`src/rtl/pc_sequencer_if.sv`:
```
// Fetch bus between the PC sequencer and instruction memory.
//   IF_REQ    : fetch request, held until granted
//   IF_ADDR   : fetch address (the architectural PC while IF_REQ=1)
//   IF_GNT    : memory accepts the request this cycle
//   IF_RVALID : instruction word valid (at least one cycle after IF_GNT)
//   IF_RDATA  : instruction word
// master = sequencer side, slave = memory side.
interface pc_sequencer_if;
  logic        IF_REQ;
  logic [31:0] IF_ADDR;
  logic        IF_GNT;
  logic        IF_RVALID;
  logic [31:0] IF_RDATA;

  modport master (
    output IF_REQ,
    output IF_ADDR,
    input  IF_GNT,
    input  IF_RVALID,
    input  IF_RDATA
  );

  modport slave (
    input  IF_REQ,
    input  IF_ADDR,
    output IF_GNT,
    output IF_RVALID,
    output IF_RDATA
  );
endinterface

```
`src/rtl/pc_sequencer.sv`:
```
// PC sequencer: owns the architectural PC, fetches one instruction at a time over the
// fetch bus, holds it for execute until retire, then selects the next PC
// (JALR > taken branch > sequential). A misaligned next PC parks the block in a sticky
// trap state that only reset clears.
// Ports:
//   CLK, RST_N      : clock, synchronous active-low reset
//   fetch_bus       : request/grant/response bus to instruction memory
//   INSTR/_VALID    : fetched instruction presented to decode/execute
//   STALL           : execute not ready to retire
//   BR_TAKEN/BR_IMM : taken branch and its sign-extended offset
//   JALR/JALR_TGT   : register-indirect jump and its target
//   HALT            : park after the current instruction retires
//   PC, PC_PLUS4    : current PC and link value
//   TRAP, TRAP_PC   : sticky misaligned-target flag and offending address
module pc_sequencer #(
  parameter logic [31:0] RESET_VECTOR = 32'h0000_0000,
  parameter int unsigned INCR         = 4
) (
  input  logic                   CLK,
  input  logic                   RST_N,
  pc_sequencer_if.master         fetch_bus,
  output logic [31:0]            INSTR,
  output logic                   INSTR_VALID,
  input  logic                   STALL,
  input  logic                   BR_TAKEN,
  input  logic [31:0]            BR_IMM,
  input  logic                   JALR,
  input  logic [31:0]            JALR_TGT,
  input  logic                   HALT,
  output logic [31:0]            PC,
  output logic [31:0]            PC_PLUS4,
  output logic                   TRAP,
  output logic [31:0]            TRAP_PC
);

  localparam logic [31:0] IncrW = 32'(INCR);

  typedef enum logic [2:0] {
    StIdle,
    StFetch,
    StWait,
    StExec,
    StHalted,
    StTrapped
  } state_e;

  state_e      state_q, state_d;
  logic [31:0] pc_q, pc_d;
  logic [31:0] instr_q, instr_d;
  logic [31:0] trap_pc_q, trap_pc_d;
  logic        if_req_q, instr_valid_q, trap_q;
  logic [31:0] target;

  // Next-PC candidate, only consumed on retire.
  always_comb begin
    if (JALR) begin
      target = JALR_TGT & ~32'h1;
    end else if (BR_TAKEN) begin
      target = pc_q + BR_IMM;
    end else begin
      target = pc_q + IncrW;
    end
  end

  always_comb begin
    state_d   = state_q;
    pc_d      = pc_q;
    instr_d   = instr_q;
    trap_pc_d = trap_pc_q;
    unique case (state_q)
      StIdle:  state_d = StFetch;
      StFetch: begin
        if (fetch_bus.IF_GNT) state_d = StWait;
      end
      StWait: begin
        if (fetch_bus.IF_RVALID) begin
          instr_d = fetch_bus.IF_RDATA;
          state_d = StExec;
        end
      end
      StExec: begin
        if (!STALL) begin
          if (target[1:0] != 2'b00) begin
            trap_pc_d = target;
            state_d   = StTrapped;
          end else begin
            pc_d    = target;
            state_d = HALT ? StHalted : StFetch;
          end
        end
      end
      StHalted: begin
        if (!HALT) state_d = StFetch;
      end
      StTrapped: state_d = StTrapped;
      default:   state_d = StIdle;
    endcase
  end

  always_ff @(posedge CLK) begin
    if (!RST_N) begin
      state_q       <= StIdle;
      pc_q          <= RESET_VECTOR;
      instr_q       <= 32'h0;
      trap_pc_q     <= 32'h0;
      if_req_q      <= 1'b0;
      instr_valid_q <= 1'b0;
      trap_q        <= 1'b0;
    end else begin
      state_q       <= state_d;
      pc_q          <= pc_d;
      instr_q       <= instr_d;
      trap_pc_q     <= trap_pc_d;
      // Status outputs are registered copies of the next state's decode.
      if_req_q      <= (state_d == StFetch);
      instr_valid_q <= (state_d == StExec);
      trap_q        <= (state_d == StTrapped);
    end
  end

  assign fetch_bus.IF_REQ  = if_req_q;
  assign fetch_bus.IF_ADDR = pc_q;
  assign INSTR             = instr_q;
  assign INSTR_VALID       = instr_valid_q;
  assign PC                = pc_q;
  assign PC_PLUS4          = pc_q + IncrW;
  assign TRAP              = trap_q;
  assign TRAP_PC           = trap_pc_q;

endmodule
```
`src/flat_wrapper.sv`:
```
// flat-port wrapper written by rule: the top's interface ports become plain ports
module pc_sequencer_flat 
#(
  parameter logic [31:0] RESET_VECTOR = 32'h0000_0000,
  parameter int unsigned INCR         = 4
)
  (CLK, RST_N, INSTR, INSTR_VALID, STALL, BR_TAKEN, BR_IMM, JALR, JALR_TGT, HALT, PC, PC_PLUS4, TRAP, TRAP_PC, fetch_bus_IF_REQ, fetch_bus_IF_ADDR, fetch_bus_IF_GNT, fetch_bus_IF_RVALID, fetch_bus_IF_RDATA);
  pc_sequencer_if fetch_bus_i ();
  input  logic CLK;
  input  logic RST_N;
  output logic [31:0] INSTR;
  output logic INSTR_VALID;
  input  logic STALL;
  input  logic BR_TAKEN;
  input  logic [31:0] BR_IMM;
  input  logic JALR;
  input  logic [31:0] JALR_TGT;
  input  logic HALT;
  output logic [31:0] PC;
  output logic [31:0] PC_PLUS4;
  output logic TRAP;
  output logic [31:0] TRAP_PC;
  output wire logic [$bits(fetch_bus_i.IF_REQ)-1:0] fetch_bus_IF_REQ;
  output wire logic [$bits(fetch_bus_i.IF_ADDR)-1:0] fetch_bus_IF_ADDR;
  input wire logic [$bits(fetch_bus_i.IF_GNT)-1:0] fetch_bus_IF_GNT;
  input wire logic [$bits(fetch_bus_i.IF_RVALID)-1:0] fetch_bus_IF_RVALID;
  input wire logic [$bits(fetch_bus_i.IF_RDATA)-1:0] fetch_bus_IF_RDATA;
  assign fetch_bus_IF_REQ = fetch_bus_i.IF_REQ;
  assign fetch_bus_IF_ADDR = fetch_bus_i.IF_ADDR;
  assign fetch_bus_i.IF_GNT = fetch_bus_IF_GNT;
  assign fetch_bus_i.IF_RVALID = fetch_bus_IF_RVALID;
  assign fetch_bus_i.IF_RDATA = fetch_bus_IF_RDATA;
  pc_sequencer #(.RESET_VECTOR(RESET_VECTOR), .INCR(INCR)) u_core (.CLK(CLK), .RST_N(RST_N), .fetch_bus(fetch_bus_i), .INSTR(INSTR), .INSTR_VALID(INSTR_VALID), .STALL(STALL), .BR_TAKEN(BR_TAKEN), .BR_IMM(BR_IMM), .JALR(JALR), .JALR_TGT(JALR_TGT), .HALT(HALT), .PC(PC), .PC_PLUS4(PC_PLUS4), .TRAP(TRAP), .TRAP_PC(TRAP_PC));
endmodule
```
`config.mk`:
```
export PLATFORM = ihp-sg13g2
export DESIGN_NAME = pc_sequencer_flat
export DESIGN_NICKNAME = d
export VERILOG_FILES = /design/src/rtl/pc_sequencer_if.sv /design/src/rtl/pc_sequencer.sv /design/src/flat_wrapper.sv
export SDC_FILE = /design/constraint.sdc
export NUM_CORES = 1
export LEC_CHECK = 0
export ABC_AREA = 1
export BUFFER_PORTS_ARGS = -buffer_cell sg13g2_buf_4
export CORE_ASPECT_RATIO = 1.4
export CORE_MARGIN = 35
export CORE_UTILIZATION = 56
export CTS_CLUSTER_DIAMETER = 200
export DETAILED_ROUTE_END_ITERATION = 8
export PLACE_DENSITY = 0.94
export SLEW_MARGIN = 20
export SYNTH_ARGS = -nofsm -noshare
export SYNTH_HDL_FRONTEND = slang
export SYNTH_SLANG_ARGS = --single-unit
```
`constraint.sdc`:
```
create_clock -name CLK -period 8.9 [get_ports CLK]
set_clock_uncertainty 0.2 [all_clocks]
set_input_delay 1.335 -clock CLK [delete_from_list [all_inputs] [get_ports CLK]]
set_output_delay 1.335 -clock CLK [all_outputs]
set_load 0.03 [all_outputs]
```
==> results.md, run 1 <==
* Max-cap viol count at 0
* Hold Path Depth at 2
* Top post-synthesis cells by area: dfrbpq_1, a21oi_1, o21ai_1
* Min Tclk post-route at 5.15 ns
* Final-report max-slew violation count at 0
* Worst setup path startpoint: u_core.PC[2]
* Vias in the first global route at 7090
* Die area at 0.0475 mm^2
* Yosys reg bits at 102
* Fin nets at 1433
* Most frequent CP cell: inv_2
* Data arrival, critical path at 3.61 ns
* Final Hold Fails at 0
* GP Congestion at 0.596
* Synthesized area at 0.0122 mm^2
* Post-cts hold buffer count at 0
* Hold Path End: u_core.INSTR[21]
* CTS buffer count at 17
* Grt total ovfl at 0
* CP max FO at 7
* Depth of the worst register-to-register path at 41
* Crit path capture type: output pin
* Reg-to-reg startpoint: u_core.PC[2]
* CTS tree: built
* Req. time, crit path at 7.37 ns
* CP max-delay cell: dfrbpq_1
* Routed WL at 37200 um
* Residual DRC at 0
* Vias per cell at 5.62
* Worst Hold Class: reg2reg
* Avg Synthesized Cell Area at 12.6 um^2
* Setup_tns at 0 ns
* Synth warn at 1
* Tapcells at 0
* Mapped Cells at 962
* FMAX at 0.194 GHz
* H-tree levels at 4
* Layout area overhead at 43.1%
* Synth cell types at 29
* Max-fanout violation count at 1
* Failing checks: max-fanout violations
* Clk slew on worst S/H paths at 0.03 ns
* Port bufs at 265
* Via count at 7510
* Register area share after synthesis at 41.1%
* Worst path max stage delay at 0.29 ns
* VDD IR max at 1820 uV
* Power Density at 68.6 mW/mm^2
* Clock Sinks at 102
* Worst-case clock buffer depth at 2
* Startpoint types: flip-flop
* Antenna diode count at 0
* DP HPWL at 31100 um
* First-pass GRT wire length at 54300 um
* Leakage at 391 nW
* Status: complete, but fails checks
* Drt pass-1 iters at 5
* Flop2flop setup slack at 5.15 ns
* Setup Buffers After CTS at 0
* RR Endpoint: u_core.PC[31]
* DR iter-0 viols at 524
* Worst Hold Launch: u_core.INSTR[21]
* Critical path class: reg2out
* Share of cells above drive strength 1 at 24.7%
* Wire per inst at 27.8 um
* Final setup vio count at 0
* I/O pin cnt at 267
* Post-cts repair resize count at 0
* Remaining antenna violation count after routing at 0
* Commonest non-fill, non-tap cell in the layout: buf_4
* Initial antenna violation count at 0
* Max-slew headroom at 89.6%
* Overall routing resource usage at 10.2%
* Commonest non-fill, non-tap cells in the layout: buf_4, inv_1, a21oi_1
* Top cell type's share of synthesized area at 41.1%
* Total core area at 0.0211 mm^2
* Largest net degree at the start of global routing at 17
* Period utilization at 57.9%
* Die X at 195 um
* Die H at 244 um
* Slew @ Worst Pin at 0.261 ns
* FP Rows at 45
* Clk root buf: buf_8
* RSZ-0062 raised after global routing: false
* Synth area leader: dfrbpq_1
* Final Power at 1.19 mW
* Skew-Pair Late Insertion Delay at 0.30 ns
* Starting Density at 57.5%
-- synthesized netlist by cell type --
master and instances:
xor2_1 4, buf_4 1, tiehi 1, nor3_2 6, inv_1 135, nand2_2 10, xnor2_1 26, nand3_1 34
nor3_1 3, nor2_1 63, nand2b_1 41, a21o_1 7, nand3b_1 3, a21oi_2 1, nor2b_1 11, nand2_1 129
dfrbpq_1 102, buf_2 2, nor2_2 11, a22oi_1 24, o21ai_1 108, and2_1 1, nand2b_2 2, nand4_1 1
a21oi_1 141, and3_1 3, buf_1 74, nor2b_2 2, inv_2 16
-- critical path, delay by kind of cell (launching register included) --
kind	cells	cell delay, ns
XOR/XNOR	1	0.13
buffers and inverters	15	0.73
flip-flops	1	0.29
AND/OR/NAND/NOR	22	2.16
-- per-stage QoR --
| step | hold WS, ns | util [%] | setup WS (ns) | instance area, um^2 | cells |
|---|---|---|---|---|---|
| 6_report | 0.0921 | 82.3 | 3.75 | 17400 | 1337 |
| 5_1_grt | 0.112 | 82.3 | 3.40 | 17400 | 1337 |
| 4_1_cts | 0.0925 | 82.3 | 3.72 | 17400 | 1337 |
| 3_5_place_dp | 0.0820 | 78.5 | 4.08 | 16600 | 1310 |
| 3_3_place_gp | 0.0784 | 78.5 | 4.17 | 16600 | 1310 |
| 2_1_floorplan | 0.155 | - | 4.49 | 12900 | 1063 |
-- area by class of cell --
class,count,area [um^2]
multi-input cells,631,5740
flip-flops and latches,102,5000
clock buffers,17,749
inverters,151,851
fillers,836,3740
tie cells,102,740
clock inverters,10,54.4
repair buffers,324,4270
-- power breakdown --
part	switching, mW	internal (mW)
registers	0.00623	0.638
clock network	0.141	0.272
logic	0.0768	0.0589
-- flip-flops by register name (all words and copies together), names as in the netlist --
signal,count
u_core.INSTR,32
u_core.PC,32
u_core.TRAP_PC,32
u_core.state_q,3
u_core.INSTR_VALID,1
u_core.TRAP,1
u_core.fetch_bus.IF_REQ,1
-- metal layers --
metal	global-route usage [%]	wire (um)	part of all wire, %	vias to the layer above
Metal5	0	34	0.092	-
Metal4	1.10	2720	7.3	6
Metal3	14.2	14700	39	340
Metal2	27.3	19700	53	3381
Metal1	-	-	-	3783
-- how the worst max path moves through the flow --
| stage | slack [ns] | endpoint |
|---|---|---|
| 6_report | 3.75 | PC_PLUS4[31] |
| 3_5_place_dp | 4.08 | PC_PLUS4[31] |
| 2_1_floorplan | 4.49 | PC_PLUS4[31] |
| 5_1_grt | 3.40 | PC_PLUS4[31] |
| 3_3_place_gp | 4.17 | PC_PLUS4[31] |
| 4_1_cts | 3.72 | PC_PLUS4[31] |
-- kinds of logic after synthesis --
kind of cell / Yosys count / share of synthesized area, %
xor gates and xnor gates: 30 / 3.58
DFF: 102 / 41.1
buffers and inverters: 228 / 11.7
AOI/OAI and AO/OA: 281 / 21.6
other: 1 / 0.0597
and+or+nand+nor: 320 / 22.0
(Power assumes the default switching activity.)
==> run 2: changes to the inputs <==
ABC_AREA = 0   (was 1)
CORE_UTILIZATION = 54   (was 56)
PLACE_DENSITY = 0.89   (was 0.94)
clock period = 4.9 ns   (was 8.9 ns; I/O delays follow)
==> results.md, run 2 <==
* GP Congestion at 0.590 (was 0.596)
* Initial antenna violation count at 0 (unchanged)
* Top-count cell post-synth: nand2_1 (was a21oi_1)
* Dpl ws at 1.35 ns (was 4.08 ns)
* FP Rows at 49 (was 45)
* DP HPWL at 35500 um (was 31100 um)
* Top post-synthesis cells by area: dfrbpq_1, a21oi_1, nand2_1 (was dfrbpq_1, a21oi_1, o21ai_1)
* Power Density at 115 mW/mm^2 (was 68.6 mW/mm^2)
* Antenna diode count at 0 (unchanged)
* Synth area leader: dfrbpq_1 (unchanged)
* Vias in the first global route at 7816 (was 7090)
* Layout area overhead at 35.4% (was 43.1%)
* Max-slew headroom at 77.1% (was 89.6%)
* Routed WL at 41600 um (was 37200 um)
* Synthesized area at 0.0138 mm^2 (was 0.0122 mm^2)
* Metal3 routed wirelength at 17700 um (was 14700 um)
* VDD IR max at 2830 uV (was 1820 uV)
* Failing checks: max-fanout violations (unchanged)
* Data arrival, critical path at 2.86 ns (was 3.61 ns)
* Largest net degree at the start of global routing at 17 (unchanged)
* Wire per inst at 29.9 um (was 27.8 um)
* Residual DRC at 0 (unchanged)
* Final setup margin at 1.10 ns (was 3.75 ns)
* Die X at 205 um (was 195 um)
* Avg Synthesized Cell Area at 13.3 um^2 (was 12.6 um^2)
* Share of cells above drive strength 1 at 20.6% (was 24.7%)
* Depth of the worst register-to-register path at 11 (was 41)
* Slew @ Worst Pin at 0.575 ns (was 0.261 ns)
* Final setup vio count at 0 (unchanged)
* Via count at 8315 (was 7510)
* Worst Hold Class: reg2reg (unchanged)
* Mapped Cells at 1042 (was 962)
* Clk slew on worst S/H paths at 0.03 ns (about the same)
* CTS buffer count at 17 (unchanged)
* Fin nets at 1487 (was 1433)
* H-tree levels at 4 (unchanged)
* FMAX at 0.263 GHz
* Remaining antenna violation count after routing at 0 (unchanged)
* Top cell type's share of synthesized area at 36.2% (was 41.1%)
* Tapcells at 0 (unchanged)
* Crit path capture: PC_PLUS4[27] (was PC_PLUS4[31])
* Leakage at 532 nW (was 391 nW)
* First-pass GRT wire length at 60500 um (was 54300 um)
* Port bufs at 265 (unchanged)
* Fin util at 74.9% (was 82.3%)
* Final Power at 2.15 mW (was 1.19 mW)
* Post-cts repair resize count at 0 (unchanged)
* Fill cells at 1173 (was 836)
* Metal4 WL at 2300 um (was 2720 um)
* Period utilization at 77.5%
* Min Tclk post-route at 3.80 ns
* Setup Buffers After CTS at 0 (unchanged)
* Register area share after synthesis at 36.2% (was 41.1%)
* Synth warn at 1 (unchanged)
* Max-cap viol count at 0 (unchanged)
* Reg-to-reg startpoint: u_core.PC[9] (was u_core.PC[2])
* Top post-synthesis cells by count: nand2_1, a21oi_1, buf_1 (was a21oi_1, inv_1, nand2_1)
* RSZ-0062 raised after global routing: false (unchanged)
* Worst Hold Launch: u_core.TRAP_PC[27] (was u_core.INSTR[21])
* Flop2flop setup slack at 1.74 ns (was 5.15 ns)
* Vias per cell at 5.98 (was 5.62)
* Yosys reg bits at 102 (unchanged)
* Worst hold slack at 0.0957 ns (was 0.0921 ns)
* Total core area at 0.0250 mm^2 (was 0.0211 mm^2)
* Clock Sinks at 102 (unchanged)
* Post-cts hold buffer count at 0 (unchanged)
* Status: complete, but fails checks (unchanged)
* Clk root buf: buf_8 (unchanged)
* Setup_tns at 0 ns (unchanged)
* Commonest non-fill, non-tap cells in the layout: buf_4, nand2_1, a21oi_1 (was buf_4, inv_1, a21oi_1)
* CP max FO at 8 (was 7)
* CTS tree: built (unchanged)
* Max-fanout violation count at 1 (unchanged)
* Ys flop type: dfrbpq_1 (unchanged)
* Final-report max-slew violation count at 0 (unchanged)
* RR Endpoint: u_core.TRAP_PC[28] (was u_core.PC[31])
* Critical path class: reg2out (unchanged)
* Req. time, crit path at 3.96 ns (was 7.37 ns)
* Starting Density at 55.3% (was 57.5%)
* Highest routed layer: Metal5 (unchanged)
* I/O pin cnt at 267 (unchanged)
* Drt pass-1 iters at 5 (unchanged)
* Overall routing resource usage at 10.1% (was 10.2%)
* Synth cell types at 34 (was 29)
* Commonest non-fill, non-tap cell in the layout: buf_4 (unchanged)
* Grt total ovfl at 0 (unchanged)
* Die H at 259 um (was 244 um)
* Worst-case clock buffer depth at 2 (unchanged)
* Crit path capture type: output pin (unchanged)
* Final Hold Fails at 0 (unchanged)
* Die area at 0.0532 mm^2 (was 0.0475 mm^2)
* Skew-Pair Late Insertion Delay at 0.30 ns (about the same)
* Wire length on Metal2 at 21600 um (was 19700 um)
* Worst setup path startpoint: u_core.PC[2] (unchanged)
* DR iter-0 viols at 666 (was 524)
* Startpoint types: flip-flop (unchanged)
[run 2: cell count changes after synthesis, moves of 18 or more]
cell	before	now
a21oi_1	141	120
xor2_1	4	25
nor3_1	3	40
nor2_1	63	97
nand4_1	1	19
xnor2_1	26	51
o21ai_1	108	64
buf_1	74	116
inv_1	135	31
[run 2: area by class of cell]
| type | count | area (um^2) | area share [%] |
|---|---|---|---|
| Tie cell | 102 | 740 | 3.96 |
| Clock inverter | 10 | 54.4 | 0.291 |
| Multi-Input combinational cell | 773 | 7490 | 40.0 |
| Timing Repair Buffer | 356 | 4510 | 24.1 |
| Inverter | 31 | 169 | 0.902 |
| Clock buffer | 17 | 749 | 4.01 |
| Sequential cell | 102 | 5000 | 26.7 |
[run 2: routing by layer]
| layer | vias to the layer above | global-route usage (%) |
|---|---|---|
| Metal5 | - | 0 |
| Metal4 | 4 | 0.248 |
| Metal3 | 393 | 14.9 |
| Metal2 | 3780 | 26.4 |
| Metal1 | 4138 | - |
[run 2: cells by family after synthesis]
| kind of cell | share of synthesized area, % |
|---|---|
| and+or+nand+nor | 28.6 |
| DFF | 36.2 |
| muxes | 1.58 |
| xor gates and xnor gates | 7.99 |
| AOI/OAI and AO/OA | 16.1 |
| other | 0.0525 |
| buffers and inverters | 9.56 |
[run 2: power by group]
part           switching, mW  total [mW]  internal (mW)
sequential           0.00850        1.16           1.15
combinational          0.130       0.236          0.106
clock                  0.259       0.755          0.495
total                  0.398        2.15           1.75
[run 2: worst min path at each step]
stage | end | slack (ns) | depth (start not counted)
finish | u_core.TRAP_PC[27] | 0.1 | 2
global route | u_core.TRAP_PC[17] | 0.11 | 2
CTS | u_core.TRAP_PC[27] | 0.1 | 2
detailed placement | u_core.TRAP_PC[27] | 0.09 | 2
global placement | u_core.TRAP_PC[29] | 0.08 | 2
floorplan | u_core.state_q[1] | 0.08 | 1
[run 2: metrics by stage]
stage / area [um^2] / cells
CTS: 18700 / 1391
detailed placement: 17900 / 1364
finish: 18700 / 1391
global route: 18700 / 1391
floorplan: 14500 / 1143
global placement: 17900 / 1364
[run 2: critical path: stages, from the launching register on]
cell	delay, ns
dfrbpq_1	0.27
and4_1	0.26
nand4_1	0.16
buf_1	0.16
nor4_1	0.37
nand4_1	0.48
nor2_1	0.27
nand4_1	0.31
xnor2_1	0.14
buf_4	0.15
